## src/rtl/regfile_pkg.sv

```systemverilog
// Shared definitions for the multi-port register bank: clear-sequencer state
// encoding and packed-port slicing helpers.
package regfile_pkg;

    typedef enum logic {
        ST_CLEAR = 1'b0,
        ST_READY = 1'b1
    } clear_state_t;

    localparam int WRITE_PORTS = 2;

    // Low bit of port `port` inside a packed bus of `width`-bit fields.
    function automatic int slice_lo(input int port, input int width);
        return port * width;
    endfunction

endpackage

```

## src/rtl/regfile_clear_seq.sv

```systemverilog
// Clear sequencer: walks every entry writing zero after reset or on request,
// then raises ready and hands the file over to normal operation.
module regfile_clear_seq
    import regfile_pkg::*;
#(
    parameter int ADDR_WIDTH = 5
) (
    input  logic                  clock,
    input  logic                  reset,
    input  logic                  clear_request,
    output logic                  clear_we,
    output logic [ADDR_WIDTH-1:0] clear_addr,
    output logic                  ready
);

    clear_state_t          state;
    logic [ADDR_WIDTH-1:0] count;

    // No clear write on a reset edge; the first one lands on the first edge after.
    assign clear_we   = (state == ST_CLEAR) && !reset;
    assign clear_addr = count;

    always_ff @(posedge clock) begin
        if (reset) begin
            state <= ST_CLEAR;
            count <= '0;
            ready <= 1'b0;
        end else begin
            case (state)
                ST_CLEAR: begin
                    count <= count + 1'b1;
                    if (&count) begin
                        state <= ST_READY;
                        ready <= 1'b1;
                    end
                end
                ST_READY: begin
                    if (clear_request) begin
                        state <= ST_CLEAR;
                        count <= '0;
                        ready <= 1'b0;
                    end
                end
                default: begin
                    state <= ST_CLEAR;
                    count <= '0;
                    ready <= 1'b0;
                end
            endcase
        end
    end

endmodule

```

## src/rtl/register_bank_mp.sv

```systemverilog
// Multi-port register bank: READ_PORTS combinational reads, two synchronous
// write ports, optional hardwired-zero entry 0 and write-to-read bypass.
// Writes are accepted only while ready=1; there is no backpressure otherwise.
module register_bank_mp
    import regfile_pkg::*;
#(
    parameter int DATA_WIDTH = 64,
    parameter int ADDR_WIDTH = 5,
    parameter int READ_PORTS = 2,
    parameter int ZERO_REG   = 1,
    parameter int BYPASS     = 1
) (
    input  logic                               clock,
    input  logic                               reset,
    input  logic                               clear_request,
    input  logic [WRITE_PORTS-1:0]             write_enable,
    input  logic [WRITE_PORTS*ADDR_WIDTH-1:0]  write_address,
    input  logic [WRITE_PORTS*DATA_WIDTH-1:0]  write_data,
    input  logic [READ_PORTS*ADDR_WIDTH-1:0]   read_address,
    output logic [READ_PORTS*DATA_WIDTH-1:0]   read_data,
    output logic                               ready
);

    localparam int DEPTH     = 2 ** ADDR_WIDTH;
    localparam bit HAS_ZERO  = (ZERO_REG != 0);
    localparam bit HAS_BYPASS = (BYPASS != 0);

    logic                  clear_we;
    logic [ADDR_WIDTH-1:0] clear_addr;
    logic                  write_ok;
    logic [DATA_WIDTH-1:0] mem [DEPTH];

    regfile_clear_seq #(
        .ADDR_WIDTH(ADDR_WIDTH)
    ) u_clear_seq (
        .clock        (clock),
        .reset        (reset),
        .clear_request(clear_request),
        .clear_we     (clear_we),
        .clear_addr   (clear_addr),
        .ready        (ready)
    );

    assign write_ok = ready && !reset;

    // Priority clear > port 1 > port 0: the ascending loop lets port 1 overwrite port 0.
    always_ff @(posedge clock) begin
        if (clear_we) begin
            mem[clear_addr] <= '0;
        end else if (write_ok) begin
            for (int k = 0; k < WRITE_PORTS; k++) begin
                if (write_enable[k] &&
                    !(HAS_ZERO && (write_address[slice_lo(k, ADDR_WIDTH) +: ADDR_WIDTH] == '0))) begin
                    mem[write_address[slice_lo(k, ADDR_WIDTH) +: ADDR_WIDTH]] <=
                        write_data[slice_lo(k, DATA_WIDTH) +: DATA_WIDTH];
                end
            end
        end
    end

    for (genvar r = 0; r < READ_PORTS; r++) begin : g_read
        logic [ADDR_WIDTH-1:0] ra;
        logic [DATA_WIDTH-1:0] rd;

        assign ra = read_address[r*ADDR_WIDTH +: ADDR_WIDTH];

        always_comb begin
            rd = mem[ra];
            if (HAS_BYPASS) begin
                for (int k = 0; k < WRITE_PORTS; k++) begin
                    if (write_enable[k] &&
                        (write_address[slice_lo(k, ADDR_WIDTH) +: ADDR_WIDTH] == ra)) begin
                        rd = write_data[slice_lo(k, DATA_WIDTH) +: DATA_WIDTH];
                    end
                end
            end
            if (HAS_ZERO && (ra == '0)) begin
                rd = '0;
            end
            if (!ready) begin
                rd = '0;
            end
        end

        assign read_data[r*DATA_WIDTH +: DATA_WIDTH] = rd;
    end

endmodule

```

## config.mk

```make
export PLATFORM = ihp-sg13g2
export DESIGN_NAME = register_bank_mp
export DESIGN_NICKNAME = d
export VERILOG_FILES = /design/src/rtl/regfile_pkg.sv /design/src/rtl/regfile_clear_seq.sv /design/src/rtl/register_bank_mp.sv
export SDC_FILE = /design/constraint.sdc
export NUM_CORES = 2
export LEC_CHECK = 0
export BUFFER_PORTS_ARGS = -buffer_cell sg13g2_buf_2
export CAP_MARGIN = 20
export CORE_AREA = 20 20 873 876
export CTS_BUF_LIST = sg13g2_buf_16
export DETAILED_ROUTE_END_ITERATION = 10
export DIE_AREA = 0 0 893 896
export PLACE_DENSITY_LB_ADDON = 0.3
export REMOVE_ABC_BUFFERS = 1
export SETUP_SLACK_MARGIN = 0.5
export SYNTH_ARGS = -nofsm -noshare
export SYNTH_HDL_FRONTEND = slang
export SYNTH_SLANG_ARGS = --single-unit
```

## constraint.sdc

```tcl
create_clock -name clock -period 3.6 [get_ports clock]
set_clock_uncertainty 0.2 [all_clocks]
set_input_delay 0.36 -clock clock [delete_from_list [all_inputs] [get_ports clock]]
set_output_delay 0.36 -clock clock [all_outputs]
set_load 0.005 [all_outputs]
```

=== Yosys cells after proc, flatten, opt, wreduce, memory -nomap -nowiden ===
Memories as Yosys holds them, arrays and structs flattened.
Cells that the tools add are included.

* Bits in registers: 7
* Output and inout port bits: 129
* Bits in writable memories: 2048
* Memories kept: 1

* Bitwise logic cells: 1
* Muxes and demuxes: 29
* $add $sub $neg: 1
* Equal/unequal tests: 6
* Reduce and logical (&&, ||, !) cells: 18

{| class="wikitable"
|+ Memories
! name !! words !! width !! rd ports !! clocked after memory_dff !! write ports !! line !! RTL
|-
| mem || 32 || 64 || 2 || 0 || 2 || register_bank_mp.sv:31 || <nowiki>logic [DATA_WIDTH-1:0] mem [DEPTH];</nowiki>
|}

{| class="wikitable"
|+ Operator list
! kind !! number
|-
| two-way mux 64 bit || 9
|-
| OR reduction 64 bit || 1
|-
| == test 5 bit || 4
|-
| logical NOT 5 bit || 4
|-
| two-way mux 1 bit || 15
|-
| two-way mux 5 bit || 2
|-
| case mux 5 bit (2 select lines) || 1
|-
| logical AND 1 bit || 8
|-
| adder 5 x 1 -> 5 bit (second input constant) || 1
|-
| AND reduction 5 bit || 1
|-
| inequality test 2 bit (second input constant) || 2
|-
| case mux 1 bit (2 select lines) || 2
|-
| logical NOT 1 bit || 3
|-
| AND reduction 2 bit || 1
|-
| inverter 1 bit || 1
|}

=== Logic depth before layout (Yosys ltp) ===
* Word-level depth: 9
* Gate-level depth with buffers: 14
* Depth with buffers taken out: 6

=== Cells and area by module ===
Synthesis repeated with hierarchy kept, for this count alone.

* Cells, all modules: 12876
* Area total of the unflattened synthesis: 252258.1 µm²

{| class="wikitable"
|+ By module, submodules not included
! module !! area each (µm²) !! cells an instance !! times used
|-
| register_bank_mp || 251615.8 || 12837 || 1
|-
| regfile_clear_seq || 642.3 || 39 || 1
|}

=== Least setup slack after synthesis ===
Ideal clock, no wire load.

* Path kind: input to output
* Start point: input port read_address[2]
* End point: output port read_data[0]
* Arrival: 1553 ps
* Data required time: 3040 ps
* Cell stages on the path: 9
* Setup slack: 1487 ps
* Cell sequence: buf_4 buf_8 buf_4 buf_4 buf_4 mux4_1 a22oi_1 nand3_1 a21o_1

* Longest elaborated chain between the ends: 6
* Elaborated cells between the ends (all ways): 10
* Classes of those cells: eq/ne (2); mux (4); reduce/logical (3); memory (1)

{| class="wikitable"
|+ RTL lines
! item !! line !! RTL
|-
| start, declared || register_bank_mp.sv:19 || <nowiki>input logic [READ_PORTS*ADDR_WIDTH-1:0] read_address,</nowiki>
|-
| parallel branches: the longest is 4 deep, another holds memory read (32 x 64 bit) || - ||
|-
| two-way mux 64 bit * || register_bank_mp.sv:77 || <nowiki>if (HAS_ZERO && (ra == '0)) begin</nowiki>
|-
| two-way mux 64 bit * || register_bank_mp.sv:80 || <nowiki>if (!ready) begin</nowiki>
|-
| end, declared || register_bank_mp.sv:20 || <nowiki>output logic [READ_PORTS*DATA_WIDTH-1:0] read_data,</nowiki>
|}

Mark *: on every way between the ends.

==> parameters.txt <==
Parameter                              Value

Floorplanning
  I/O pin cnt    282
  Height of the chip    between 800 and 900 um
  Area enclosed by the die boundary    roughly 800,000 sq um
  Die Wd    slightly below 900 um
  # Taps    0
  Core Rows    around 230
  Effective utilization at floorplan    about a third
  Core Area    725,000 sq um

Clocking
  Root Buffer Master    buf_16
  # H-tree levels    6
  CTS sink count    2,055
  Clock slew at reported path FFs    0.03 ns
  Number of buffers created by CTS    330
  Buffer levels on the longest clock path    4
  Source-to-sink clock delay at the later pin of the worst-skew pair    0.46 ns
  Clock tree from TritonCTS    built

Final layout
  Area Overhead vs Synth    12.9%
  Share of post-route cells with drive strength above 1    under 10%
  Layout Cells excl Fill    ~16,000
  Final core utilization    39.6%
  Layout filler cell count    43,800
  Most frequent standard cell in the layout excluding fill and tap cells    mux2_1
  Layout Nets    around 16,000
  Final std cell area, no fill    around 290,000 sq um
  Most frequent cells in the layout    mux2_1 (2,836), tiehi (2,055), dfrbpq_1 (2,054)

Global route
  Pin count of the biggest net entering global routing    9
  Initial antenna violation count    40
  Number of global-route vias before repair    ~110k
  First-pass GRT wire length    between 1,000,000 and 1,500,000 um
  Total congestion overflow after global routing    0
  Global-route usage over all layers    13.1%

Outcome
  Violated checks    max-fanout violations
  Status    finished with violations

Timing
  Post-layout worst setup margin    roughly 0.37 ns
  Hold Vio Cnt, Final    0
  Fmax achieved    roughly 0.31 GHz
  Final min period    roughly 3.2 ns
  RSZ-0062 raised after global routing    yes
  Pins over their fanout limit    1
  Post-route fraction of the period consumed by the critical path    between 80% and 90%
  Worst-margin pin slew    roughly 0.74 ns
  Max-Slew Margin vs Limit    ~70%
  Setup violation total in the final timing report    0
  Post-route setup TNS    0 ns
  Final count of pins violating max slew    0
  Smallest hold slack    0.0874 ns

Power
  Final Total Pwr    slightly below 60 mW
  Max VDD drop    15.4 mV
  Areal power density over the cells    roughly 200 nW/um^2
  Total leakage power    between 20,000 and 30,000 nW

Critical path
  Critical Path Sink    mem[12][14]
  Worst EP arrival    approximately 3.4 ns
  Crit end category    flop
  Launching instance or port of the critical path    reset
  Most prevalent standard cell on the critical path    buf_2
  Delay of the slowest critical-path stage    0.50 ns
  Source of the worst register-to-register timing path    u_clear_seq.ready
  Class of the most critical setup path    input port to flop
  Worst path required time    ~3.8 ns
  Logic depth of the worst register-to-register path    10
  Startpoint type of the worst setup path    input port
  Critical-path top delay cell    a21oi_2
  Crit-path cells    dlygate4sd3_1, buf_2, buf_1, nor3_2, a22oi_1, a21oi_2, buf_2, buf_2, mux2_1, mux2_1, dlygate4sd3_1
  R2R Path End    mem[12][14]
  Setup slack, reg-to-reg    roughly 0.53 ns
  Critical Path Fanout Max    8

Placement
  Worst-case setup slack after placement    -0.0780 ns
  Number of port buffers    about 280
  Placed cell area    268,000 sq um
  Count of placed standard cells including taps    ~15,000
  Final RePlAce weighted congestion    roughly 0.53
  Half-perimeter wire length after detailed placement    approximately 670,000 um

Detailed routing
  Routed wire per std cell    roughly 54 um
  Detail-routed via count per cell    between 7 and 8
  DRC viols    0
  Wirelength, routed    855,000 um
  TritonRoute pass-1 iters    5
  Post-DRT Antenna Nets    0
  Iteration-0 DRC Markers    ~9,100
  Via count    112,000

Synthesis
  Number of instances in the synthesized netlist    between 10,000 and 15,000
  Yosys cell types    40
  Total number of yosys warnings    1
  Most used flip-flop cell after synthesis    dfrbpq_1
  Mean post-synth cell area    roughly 21 sq um
  Sequential area share after synthesis    about two fifths
  Post-Syn Area    between 200,000 and 300,000 sq um
  Number of flip-flops and latches in the synthesized netlist    between 2,000 and 2,500

Worst hold path
  Type of the worst min-delay path    flop to flop

Run
  Maximum capacitance violations    0
## report_power, final
group	internal [mW]	switching [mW]	total, mW
Sequential	31.6	0.278	31.9
Clock	13.6	7.82	21.5
Combinational	2.14	2.23	4.37
## what timing repair did
action / 4_1_cts / 5_1_grt
gates resized for setup: 117 / 122
hold endpoints to repair: 369 / 2
pin swaps: 22 / 30
hold buffers: 98 / 2
endpoints found under the setup margin: 277 / 358
setup buffers: 12 / 31
## worst min-delay path by stage
stage,to,cells after the start,start,slack [ns]
finish,mem[0][56],1,mem[0][56],0.09
global route,mem[11][40],3,write_data[40],0.001
CTS,mem[15][11],3,write_data[11],0.003
detailed placement,mem[0][24],1,mem[0][24],0.08
global placement,mem[0][54],1,mem[0][54],0.08
floorplan,mem[0][57],1,mem[0][57],0.07
## synthesized netlist by cell type (all sizes together), types with 97 or more instances
master,n,area (sq um)
and2,127,1150
a21oi,240,2270
nand2,1337,9710
mux4,989,37700
o21ai,1403,12700
mux2,2836,51500
nor2b,97,884
a22oi,171,1860
nand2b,214,1950
buf,1724,23600
nand3,133,1210
dfrbpq,2055,101000
nor2,491,3600
## sequential cells by signal (all words and copies together), names as in the netlist
name / count
u_clear_seq.clear_addr: 5
mem: 2048
u_clear_seq.state: 1
u_clear_seq.ready: 1
## layout make-up
| cell class | instances | area [sq um] | area share [%] |
|---|---|---|---|
| Timing Repair Buffer | 2761 | 25700 | 8.95 |
| Sequential cell | 2055 | 101000 | 35.1 |
| Clock inverter | 1 | 5.44 | 0.00190 |
| Antenna cell | 10 | 54.4 | 0.0190 |
| Tie cell | 2055 | 14900 | 5.20 |
| Multi-Input combinational cell | 8454 | 130000 | 45.3 |
| Inverter | 30 | 165 | 0.0576 |
| Clock buffer | 337 | 15300 | 5.33 |
## critical path, delay by kind of cell
kind / cells / cell delay (ns)
and+or+nand+nor: 1 / 0.24
muxes: 2 / 0.32
buffers and inverters: 6 / 1.63
AOI/OAI and AO/OA: 2 / 0.80
## kinds of logic after synthesis
family	synth area share, %
AOI/OAI and AO/OA	7.29
xor gates and xnor gates	0.126
buffers and inverters	9.36
DFF	39.6
muxes	35.1
other	0.00286
and+or+nand+nor	8.50
## layer usage
metal   up-vias  GRT usage, %  wire length [um]
Metal5        -         0.179              4790
Metal4      226         0.831             52600
Metal2    54400          29.2            391000
Metal3     5022          22.7            406000
Metal1    51900             -                 -
Power figures use the tool's default switching activity.
